$ cat src/rtl/call_scheduler.sv
//------------------------------------------------------------------------------
// call_scheduler : SCAN elevator call scheduler (IDLE/MOVE/STOP) with alarm hold.
// Optional macro SCHED_DWELL_RESTART_EN: same-floor call in STOP restarts dwell.
// Revision: 1.0
//------------------------------------------------------------------------------
`default_nettype none

module call_scheduler #(
    parameter int N_FLOORS   = 4,
    parameter int DOOR_TICKS = 8,
    parameter int MOVE_TICKS = 4
) (
    input  logic                        clk,
    input  logic                        reset,
    input  logic                        alarm,
    input  logic [N_FLOORS-1:0]         call_req,
    output logic                        door,
    output logic                        motor_up,
    output logic                        motor_down,
    output logic [$clog2(N_FLOORS)-1:0] floor,
    output logic [N_FLOORS-1:0]         pending
);

    localparam int FW   = $clog2(N_FLOORS);
    localparam int MAXT = (DOOR_TICKS > MOVE_TICKS) ? DOOR_TICKS : MOVE_TICKS;
    localparam int CW   = (MAXT > 1) ? $clog2(MAXT) : 1;
    localparam logic [FW-1:0] C_TOP       = FW'(N_FLOORS - 1);
    localparam logic [CW-1:0] C_MOVE_LOAD = CW'(MOVE_TICKS - 1);
    localparam logic [CW-1:0] C_DOOR_LOAD = CW'(DOOR_TICKS - 1);

    typedef enum logic [1:0] {
        S_IDLE = 2'd0,
        S_MOVE = 2'd1,
        S_STOP = 2'd2
    } state_t;

    state_t          r_state;
    logic            r_dir;
    logic [CW-1:0]   r_cnt;

    logic [N_FLOORS-1:0] w_here_mask;
    logic [N_FLOORS-1:0] w_arr_mask;
    logic [N_FLOORS-1:0] w_req_eff;
    logic [N_FLOORS-1:0] w_pend_nx;
    logic [FW-1:0]       w_step_floor;
    logic                w_can_step;
    logic                w_arr_hit;
    logic                w_dir_here;
    logic                w_dir_step;
    logic                w_restart;

    // Keep direction while a call lies beyond f in that direction, else reverse.
    function automatic logic scan_dir(input logic [N_FLOORS-1:0] p,
                                      input logic [FW-1:0] f,
                                      input logic d);
        logic above;
        logic below;
        above = 1'b0;
        below = 1'b0;
        for (int i = 0; i < N_FLOORS; i++) begin
            if (p[i] && (i > int'(f))) above = 1'b1;
            if (p[i] && (i < int'(f))) below = 1'b1;
        end
        return d ? above : ~below;
    endfunction

    always_comb begin
        w_here_mask        = '0;
        w_here_mask[floor] = 1'b1;
        w_req_eff    = (r_state == S_MOVE) ? call_req : (call_req & ~w_here_mask);
        w_pend_nx    = pending | w_req_eff;
        w_can_step   = r_dir ? (floor != C_TOP) : (floor != '0);
        w_step_floor = r_dir ? (floor + 1'b1) : (floor - 1'b1);
        w_arr_mask   = '0;
        if (w_can_step) w_arr_mask[w_step_floor] = 1'b1;
        w_arr_hit    = (w_pend_nx & w_arr_mask) != '0;
        w_dir_here   = scan_dir(w_pend_nx, floor, r_dir);
        w_dir_step   = scan_dir(w_pend_nx, w_step_floor, r_dir);
    end

`ifdef SCHED_DWELL_RESTART_EN
    assign w_restart = call_req[floor];
`else
    assign w_restart = 1'b0;
`endif

    always_ff @(posedge clk or posedge reset) begin
        if (reset) begin
            r_state    <= S_IDLE;
            floor      <= '0;
            r_dir      <= 1'b1;
            pending    <= '0;
            r_cnt      <= '0;
            door       <= 1'b0;
            motor_up   <= 1'b0;
            motor_down <= 1'b0;
        end else begin
            pending <= w_pend_nx;
            case (r_state)
                S_IDLE: begin
                    if ((w_pend_nx != '0) && !alarm) begin
                        r_state    <= S_MOVE;
                        r_dir      <= w_dir_here;
                        r_cnt      <= C_MOVE_LOAD;
                        door       <= 1'b1;
                        motor_up   <= w_dir_here;
                        motor_down <= ~w_dir_here;
                    end
                end
                S_MOVE: begin
                    if (alarm) begin
                        motor_up   <= 1'b0;
                        motor_down <= 1'b0;
                    end else if (r_cnt != '0) begin
                        r_cnt      <= r_cnt - 1'b1;
                        motor_up   <= r_dir;
                        motor_down <= ~r_dir;
                    end else if (w_arr_hit) begin
                        floor      <= w_step_floor;
                        pending    <= w_pend_nx & ~w_arr_mask;
                        r_state    <= S_STOP;
                        r_cnt      <= C_DOOR_LOAD;
                        door       <= 1'b0;
                        motor_up   <= 1'b0;
                        motor_down <= 1'b0;
                    end else if (w_can_step) begin
                        floor      <= w_step_floor;
                        r_dir      <= w_dir_step;
                        r_cnt      <= C_MOVE_LOAD;
                        motor_up   <= w_dir_step;
                        motor_down <= ~w_dir_step;
                    end else begin
                        // Unreachable while SCAN holds; turn around rather than pass a bound.
                        r_dir      <= ~r_dir;
                        r_cnt      <= C_MOVE_LOAD;
                        motor_up   <= ~r_dir;
                        motor_down <= r_dir;
                    end
                end
                S_STOP: begin
                    if (w_restart) begin
                        r_cnt <= C_DOOR_LOAD;
                    end else if (!alarm) begin
                        if (r_cnt != '0) begin
                            r_cnt <= r_cnt - 1'b1;
                        end else if (w_pend_nx != '0) begin
                            r_state    <= S_MOVE;
                            r_dir      <= w_dir_here;
                            r_cnt      <= C_MOVE_LOAD;
                            door       <= 1'b1;
                            motor_up   <= w_dir_here;
                            motor_down <= ~w_dir_here;
                        end else begin
                            r_state <= S_IDLE;
                        end
                    end
                end
                default: r_state <= S_IDLE;
            endcase
        end
    end

endmodule

`default_nettype wire
$ cat config.mk
export PLATFORM = asap7
export DESIGN_NAME = call_scheduler
export DESIGN_NICKNAME = d
export VERILOG_FILES = /design/src/rtl/call_scheduler.sv
export SDC_FILE = /design/constraint.sdc
export NUM_CORES = 1
export LEC_CHECK = 0
export ABC_CLOCK_PERIOD_IN_PS = 300
export BUFFER_PORTS_ARGS = -buffer_cell BUFx4_ASAP7_75t_R
export CAP_MARGIN = 30
export CORE_UTILIZATION = 45
export CORNER = BC
export DETAILED_ROUTE_END_ITERATION = 8
export PLACE_DENSITY_LB_ADDON = 0.15
export SLEW_MARGIN = 30
export SYNTH_ARGS = -nofsm -noshare
export SYNTH_HDL_FRONTEND = slang
export SYNTH_SLANG_ARGS = --single-unit
$ cat constraint.sdc
# times in ps, capacitances in fF
create_clock -name clk -period 300 [get_ports clk]
set_clock_uncertainty 20 [all_clocks]
set_input_delay 15 -clock clk [delete_from_list [all_inputs] [get_ports clk]]
set_output_delay 15 -clock clk [all_outputs]
set_load 1 [all_outputs]
==> results.json, run 1 <==
{
  "outcome": "finished clean",
  "io_pins": 16,
  "finalPower_uw": 403.5,
  "syn_inst": 140,
  "routed_wl_um": 368,
  "worstPathArrival_ps": 276,
  "max_cap_violations": 0,
  "worstSetupPathType": "register to register",
  "leakage_nw": 13.14,
  "min_path_type": "input port to register",
  "synth_top_area_share_pct": 31.91,
  "numCtsBuffers": 3,
  "vdd_drop_max_v": 0.004925,
  "nFillCells": 211,
  "netlist_area_um2": 17.82,
  "seq_area_um2": 5.686,
  "dp_hpwl_um": 280.2,
  "routabilityCongestion": 0.4867,
  "grt_remaining_overflow": 0,
  "multiInputGateArea_um2": 10.53,
  "finalCritPeriodShare_pct": 88.69,
  "drive_gt1_share_pct": 34.86,
  "wl_m3_um": 179,
  "yosys.area_share.adder_pct": 0,
  "num_vias": 1444,
  "cts_tree": "built",
  "critPathRequiredTime_ps": 310,
  "clockRootBuffer": "BUFx2",
  "track_usage_pct": 6.881,
  "row_count": 23,
  "relSlewSlack_pct": 71.28,
  "first_pass_iters": 3,
  "grt_pass1_wl_um": 592,
  "wl_per_cell_um": 1.665,
  "route.m4.wl_um": 24,
  "synthFlopType": "DFFASRHQNx1",
  "final_hold_viol_count": 0,
  "async_reset_ff_share_pct": 100.0,
  "clock_latency_ps": 33,
  "ys_top_cells_by_area": "DFFASRHQNx1 (32%), AO21x1 (6.4%), OA21x2 (6.3%), OA211x2 (5.9%), OAI21x1 (4.6%)",
  "cts_buffer_depth": 2,
  "start_util_pct": 45.80,
  "grt_max_degree": 16,
  "crit_path_max_fanout": 10,
  "critPathLaunchType": "register",
  "clock-sinks": 15,
  "dieArea_um2": 68.76,
  "synthSimpleGateAreaFrac_pct": 19.80,
  "ant_nets": 0,
  "wl_m2_um": 152,
  "synth-seq-area-share_pct": 31.91,
  "yosysWarnings": 1,
  "cts_resized": 0,
  "synth_compound_area_share_pct": 37.48,
  "vias_per_cell": 6.534,
  "n_antenna_cell": 0,
  "drc": 0,
  "syn_area_per_cell_um2": 0.1273,
  "worst_pin_slew_ps": 91.91,
  "rsz0062_at_grt": "false",
  "die_h_um": 8.292,
  "die_w_um": 8.292,
  "core_area_um2": 38.90,
  "nNetsFinal": 183,
  "grt_pass1_vias": 1250,
  "power_density_mw_per_mm2": 18550,
  "drt-initial-drc-count": 65,
  "htreeDepth": 1,
  "slew_viol_final": 0,
  "min_period_ps": 266.1,
  "ys_ff_latch": 15,
  "cp-end-kind": "register",
  "fmax_ghz": 3.758,
  "synth_comb_area_leader": "compound AO/OA/AOI/OAI gates",
  "finalSetupViolations": 0,
  "syn_to_final_growth_pct": 22.09,
  "yosysTopAreaCell": "DFFASRHQNx1",
  "setup_tns_ps": 0,
  "cts.reportedPaths.clkPinSlew_ps": 21,
  "ys_types": 32,
  "synth_xor_area_share_pct": 1.800,
  "port_buffers": 15
}
synth_stat cells, types with 4 or more instances:
cell and count:
OA211x2 9, AO21x1 13, DFFASRHQNx1 15, OAI21x1 7
AOI21x1 6, NAND2x1 8, OR3x1 7, AO221x1 4
OA21x2 11, AND3x1 6, INVx1 18, NOR2x1 5
AND2x2 5
cell usage in the layout (no fill, tap or decap), types with 3 or more instances in the layout:
master       instances
AND2x2               5
AND3x1               6
AO21x1              13
AO221x1              4
AOI21x1              6
BUFx2                7
BUFx3                3
BUFx4               15
DFFASRHQNx1         15
INVx1               18
NAND2x1              8
NOR2x1               5
OA211x2              9
OA21x2              11
OAI21x1              7
OR3x1                7
TIEHIx1             15
worst paths after layout:
check | cells after the start | to | slack [ps] | from
worst min-delay path | 3 | pending[3]$_DFF_PP0_ | 4 | call_req[3]
min in group asynchronous | 4 | motor_up$_DFFE_PP0P_ | 8 | reset
worst min register to register | 1 | door$_DFFE_PP0P_ | 20 | door$_DFFE_PP0P_
worst max register to register | 7 | r_cnt[1]$_DFFE_PP0P_ | 34 | floor[0]$_DFFE_PP0P_
worst max-delay path | 7 | r_cnt[1]$_DFFE_PP0P_ | 34 | floor[0]$_DFFE_PP0P_
max in group asynchronous | 4 | r_dir$_DFFE_PP1P_ | 211 | reset
report_power, final:
group | internal (mW) | leakage (nW) | switching [mW] | total [mW]
Combinational | 0.108 | 10.9 | 0.0970 | 0.205
Clock | 0.0359 | 0.359 | 0.0260 | 0.0620
Sequential | 0.102 | 1.84 | 0.0353 | 0.137
Total | 0.245 | 13.1 | 0.158 | 0.404
sequential cells by signal (all words and copies together) (netlist names):
| signal | cells |
|---|---|
| floor | 2 |
| r_cnt | 3 |
| door | 1 |
| pending | 4 |
| r_state | 2 |
| r_dir | 1 |
| motor_up | 1 |
| motor_down | 1 |
area by class of cell:
type	instances	share of cell area (%)
clock buffers	4	2.078
inverters	21	4.625
multi-input cells	98	48.39
flip-flops and latches	15	26.14
well taps	46	6.166
tie cells	15	3.016
repair buffers	22	9.584
logic make-up (layout without fill, tap and decap cells):
logic type	after synthesis	in the layout
AO/OA/AOI/OAI	58	58
AND/OR/NAND/NOR	38	38
other	1	15
XOR/XNOR	2	2
buffers and inverters	26	47
flip-flops	15	15
per-stage QoR:
| stage | instance area (um^2) | util (%) | cells | setup slack [ps] | hold slack, ps |
|---|---|---|---|---|---|
| after floorplan | 18.43 | - | 154 | 64.37 | 0.9706 |
| after global placement | 21.01 | 54.01 | 213 | 42.57 | 20.51 |
| after detailed placement | 21.01 | 54.01 | 213 | 40.12 | 20.29 |
| after CTS | 21.75 | 55.92 | 221 | 36.80 | 2.162 |
| after global routing | 21.75 | 55.92 | 221 | 29.13 | 3.173 |
| final | 21.75 | 55.92 | 221 | 33.92 | 3.551 |
routing by layer:
| metal | GRT usage, % | vias up | share of wire, % |
|---|---|---|---|
| M2 | 16.15 | 798 | 41 |
| M3 | 13.11 | 77 | 49 |
| M4 | 1.890 | 14 | 6.5 |
| M6 | 0 | 0 | 0 |
| M1 | - | 555 | - |
| M5 | 2.562 | 0 | 3.0 |
| M7 | 0 | - | 0 |
timing repair:
item | 4_1_cts | 5_1_grt
hold endpoints to repair | 18 | 0
hold buffers | 4 | 0
setup buffers | 0 | 0
critical path, cell delays in order (launching register included):
cell	delay, ps
DFFASRHQNx1	74
NOR2x1	26
OAI21x1	15
AO21x1	24
OR5x1	36
AO21x1	20
OA211x2	27
OA22x2	18
Note: power is estimated with default switching activity, not from simulation.
==> run 2: changes to the inputs <==
BUFFER_PORTS_ARGS = -buffer_cell BUFx3_ASAP7_75t_R   (was -buffer_cell BUFx4_ASAP7_75t_R)
==> results.json, run 2 (synthesized netlist as in run 1, its figures left out) <==
{
  "routed_wl_um": 365,
  "outcome": "finished clean",
  "slowest_stage": "DFFASRHQNx1",
  "dp_hpwl_um": 285.4,
  "start_util_pct": 45.80,
  "place_inst": 213,
  "cts_buffer_depth": 2,
  "crit_path_max_fanout": 10,
  "grt_pass1_vias": 1319,
  "reg2reg_depth": 7,
  "max_cap_violations": 0,
  "vias_per_cell": 6.487,
  "wl_per_cell_um": 1.629,
  "worst_pin_slew_ps": 95.66,
  "relSlewSlack_pct": 70.11,
  "cp.depth": 7,
  "min_period_ps": 264.6,
  "port_buffers": 15,
  "dieArea_um2": 68.76,
  "setup_tns_ps": 0,
  "clockRootBuffer": "BUFx2",
  "finalCritPeriodShare_pct": 88.20,
  "place_ws_ps": 41.39,
  "largest-register": "pending",
  "final_hold_viol_count": 0,
  "layout_setup_ws_ps": 35.40,
  "critPathLaunchType": "register",
  "cts_tree": "built",
  "min_path_type": "input port to async pin",
  "path_delay_family": "compound AO/OA/AOI/OAI gates",
  "leakage_nw": 12.94,
  "ant_nets": 0,
  "worstSetupPathType": "register to register",
  "n_antenna_cell": 0,
  "row_count": 23,
  "drc": 0,
  "cts.reportedPaths.clkPinSlew_ps": 21,
  "nFillCells": 212,
  "routabilityCongestion": 0.4897,
  "drt-initial-drc-count": 48,
  "whs_ps": 2.613,
  "crit_top_cell": "AO21x1",
  "htreeDepth": 1,
  "power_density_mw_per_mm2": 18440,
  "grt_pass1_wl_um": 595,
  "crit_path_cell_trace": "NOR2x1, OAI21x1, AO21x1, OR5x1, AO21x1, OA211x2, OA22x2",
  "place_area_um2": 20.79,
  "vdd_drop_max_v": 0.005343,
  "clock_latency_ps": 33,
  "path_buf_inv": 0,
  "rsz0062_at_grt": "false",
  "worstPathArrival_ps": 275,
  "final_cell_mix": "INVx1 (18), BUFx3 (18), DFFASRHQNx1 (15), TIEHIx1 (15), AO21x1 (13)",
  "first_pass_iters": 2,
  "syn_to_final_growth_pct": 22.09,
  "num_vias": 1453,
  "fmax_ghz": 3.779,
  "numCtsBuffers": 3,
  "critPathRequiredTime_ps": 310,
  "die_w_um": 8.292,
  "track_usage_pct": 6.913,
  "utilization_pct": 55.92,
  "nNetsFinal": 186,
  "slowest_delay_ps": 74,
  "finalPower_uw": 401.2,
  "core_area_um2": 38.90,
  "io_pins": 16,
  "finalSetupViolations": 0,
  "finalNonFillerCells": 224,
  "die_h_um": 8.292,
  "grt_remaining_overflow": 0,
  "clock-sinks": 15,
  "largestRegisters": "pending: 4 flops, r_cnt: 3 flops",
  "grt_max_degree": 16,
  "cp-end-kind": "register",
  "largest_register_ffs": 4,
  "postCtsSetupRepairBufs": 0,
  "drive_gt1_share_pct": 35.96,
  "slew_viol_final": 0,
  "final_area_um2": 21.75
}
-- run 2: per-layer routing --
metal  global-route usage (%)  wire (um)
M7                          0          0
M6                          0          0
M5                      2.370         11
M4                      1.768         23
M3                      14.06        181
M2                      15.48        148
-- run 2: worst paths after layout --
kind / start / end / slack, ps
max: floor[0]$_DFFE_PP0P_ / r_cnt[1]$_DFFE_PP0P_ / 35
min: reset / motor_up$_DFFE_PP0P_ / 3
max reg2reg: floor[0]$_DFFE_PP0P_ / r_cnt[1]$_DFFE_PP0P_ / 35
min reg2reg: door$_DFFE_PP0P_ / door$_DFFE_PP0P_ / 20
max in group asynchronous: reset / r_dir$_DFFE_PP1P_ / 216
min in group clk: alarm / r_cnt[0]$_DFFE_PP0P_ / 3
-- run 2: area by class of cell --
type	count	area, um^2	share of cell area, %
Tap cell	46	1.341	6.166
Clock buffer	4	0.4520	2.078
Sequential cell	15	5.686	26.14
Multi-Input combinational cell	98	10.53	48.39
Timing Repair Buffer	25	2.085	9.584
Inverter	21	1.006	4.625
Tie cell	15	0.6561	3.016
-- run 2: worst min-delay path, stage by stage --
cell,delay (ps)
BUFx2,11
BUFx3,11
BUFx2,12
INVx1,35
-- run 2: report_power, final --
part           internal, mW  switching, mW  leakage [nW]  total [mW]
clock network        0.0359         0.0261         0.359      0.0621
logic                 0.105         0.0967          10.7       0.202
registers             0.102         0.0355          1.84       0.137
-- run 2: what timing repair did --
| action | in CTS | in global routing |
|---|---|---|
| setup endpoints to repair | 0 | 0 |
| hold buffers | 7 | 0 |
| gates resized for setup | 0 | 0 |
| endpoints found under the hold margin | 21 | 0 |
==> run 3: changes to the inputs <==
ABC_CLOCK_PERIOD_IN_PS = 213   (was 300)
clock period = 213 ps   (was 300 ps; I/O delays follow)
==> results.json, run 3 (synthesized netlist as in run 1, its figures left out) <==
{
  "slowest_delay_ps": 61,
  "grt_max_degree": 15,
  "crit_path_max_fanout": 6,
  "utilization_pct": 64.77,
  "outcome": "finished, violations left",
  "grt_pass1_vias": 1535,
  "dp_hpwl_um": 321.4,
  "syn_to_final_growth_pct": 41.41,
  "first_pass_iters": 4,
  "grt_pass1_wl_um": 684,
  "min_path_type": "input port to register",
  "routed_wl_um": 416,
  "clockRootBuffer": "BUFx2",
  "drt-initial-drc-count": 26,
  "num_vias": 1593,
  "largest-register": "pending",
  "ant_nets": 0,
  "vdd_drop_max_v": 0.008077,
  "fmax_ghz": 4.278,
  "critPathLaunchType": "register",
  "worst_pin_slew_ps": 89.66,
  "cp-end-kind": "register",
  "min_period_ps": 233.7,
  "finalSetupViolations": 8,
  "slowest_stage": "DFFASRHQNx1",
  "worstSetupPathType": "register to register",
  "numCtsBuffers": 3,
  "largest_register_ffs": 4,
  "slew_viol_final": 0,
  "layout_commonest_cell": "BUFx3",
  "grt_remaining_overflow": 0,
  "wl_per_cell_um": 1.600,
  "path_buf_inv": 0,
  "dieArea_um2": 68.76,
  "nNetsFinal": 222,
  "track_usage_pct": 7.957,
  "clock_latency_ps": 33,
  "layout_setup_ws_ps": -20.73,
  "die_w_um": 8.292,
  "cts.reportedPaths.clkPinSlew_ps": 22,
  "power_density_mw_per_mm2": 25850,
  "critPathRequiredTime_ps": 224,
  "cts_buffer_depth": 2,
  "final_hold_viol_count": 0,
  "place_inst": 241,
  "finalCritPeriodShare_pct": 109.7,
  "rsz0062_at_grt": "true",
  "relSlewSlack_pct": 71.98,
  "path_delay_family": "compound AO/OA/AOI/OAI gates",
  "finalNonFillerCells": 260,
  "whs_ps": 1.970,
  "seq_area_um2": 5.686,
  "clock-sinks": 15,
  "start_util_pct": 45.80,
  "max_cap_violations": 0,
  "port_buffers": 15,
  "n_antenna_cell": 0,
  "violations": "setup timing",
  "crit_path_cell_trace": "NOR2x1, OAI21x1, AO21x2, OR5x1, AO21x1, OA211x2, OA22x2",
  "io_pins": 16,
  "largestRegisters": "pending: 4 flops, r_cnt: 3 flops",
  "worstPathArrival_ps": 244,
  "core_area_um2": 38.90,
  "multiInputGateArea_um2": 10.67,
  "vias_per_cell": 6.127,
  "nFillCells": 224,
  "drive_gt1_share_pct": 48.13,
  "leakage_nw": 17.62,
  "die_h_um": 8.292,
  "final_cell_mix": "BUFx3 (49), INVx1 (18), DFFASRHQNx1 (15), TIEHIx1 (15), BUFx2 (12)",
  "routabilityCongestion": 0.4983,
  "cts_tree": "built",
  "row_count": 23,
  "drc": 0,
  "htreeDepth": 1
}
==> run 3: final timing paths <==
kind / startpoint / to / slack, ps / depth (start not counted)
worst min-delay path: alarm / r_state[1]$_DFFE_PP0P_ / 2 / 4
min in group asynchronous: reset / r_cnt[2]$_DFFE_PP0P_ / 9 / 5
worst min register to register: door$_DFFE_PP0P_ / door$_DFFE_PP0P_ / 19 / 1
worst max register to register: floor[1]$_DFFE_PP0P_ / r_cnt[1]$_DFFE_PP0P_ / -21 / 7
worst max-delay path: floor[1]$_DFFE_PP0P_ / r_cnt[1]$_DFFE_PP0P_ / -21 / 7
max in group asynchronous: reset / door$_DFFE_PP0P_ / 114 / 6
==> run 3: where the power goes <==
part / leakage (nW) / internal [mW] / switching (mW)
clock network: 0.359 / 0.0507 / 0.0384
logic: 15.4 / 0.211 / 0.190
registers: 1.84 / 0.143 / 0.0192
total: 17.6 / 0.404 / 0.247
==> run 3: tightest hold or removal path, cell delays in order <==
cell and delay, ps:
BUFx2 10, BUFx3 12, OA211x2 21, AO21x1 14
==> run 3: repair_timing <==
| action | 4_1_cts | 5_1_grt |
|---|---|---|
| pin swaps | 11 | 9 |
| gates resized for setup | 2 | 2 |
| endpoints found under the setup margin | 8 | 11 |
| setup buffers | 5 | 1 |
| hold buffers | 9 | 0 |
| hold endpoints to repair | 19 | 0 |
==> run 3: cell type report <==
cell class,count,area share (%)
tap,46,5.324
multi-input combinational,98,42.36
clock buffer,4,1.794
inverter,21,3.993
sequential,15,22.57
timing repair buffer,61,21.35
tie,15,2.604
==> run 3: metrics by stage <==
| stage | instance area, um^2 | setup TNS [ps] | power (mW) | setup slack, ps |
|---|---|---|---|---|
| final | 25.19 | -139.3 | 0.6513 | -20.73 |
| after global routing | 25.19 | -172.0 | 0.6730 | -25.19 |
| after CTS | 24.99 | -145.1 | 0.6439 | -21.54 |
| after detailed placement | 23.42 | -130.1 | 0.5523 | -21.84 |
| after global placement | 23.42 | -110.1 | 0.5470 | -17.90 |
| after floorplan | 18.43 | -98.50 | 0.4321 | -21.03 |
==> run 3: layer usage <==
layer  GRT usage [%]  wire length, um  vias up
M1                 -                -      633
M2             17.51              160      866
M3             16.65              216       81
M4             1.646               24       13
M5             2.883               14        0
M6                 0                0        0
M7                 0                0        -
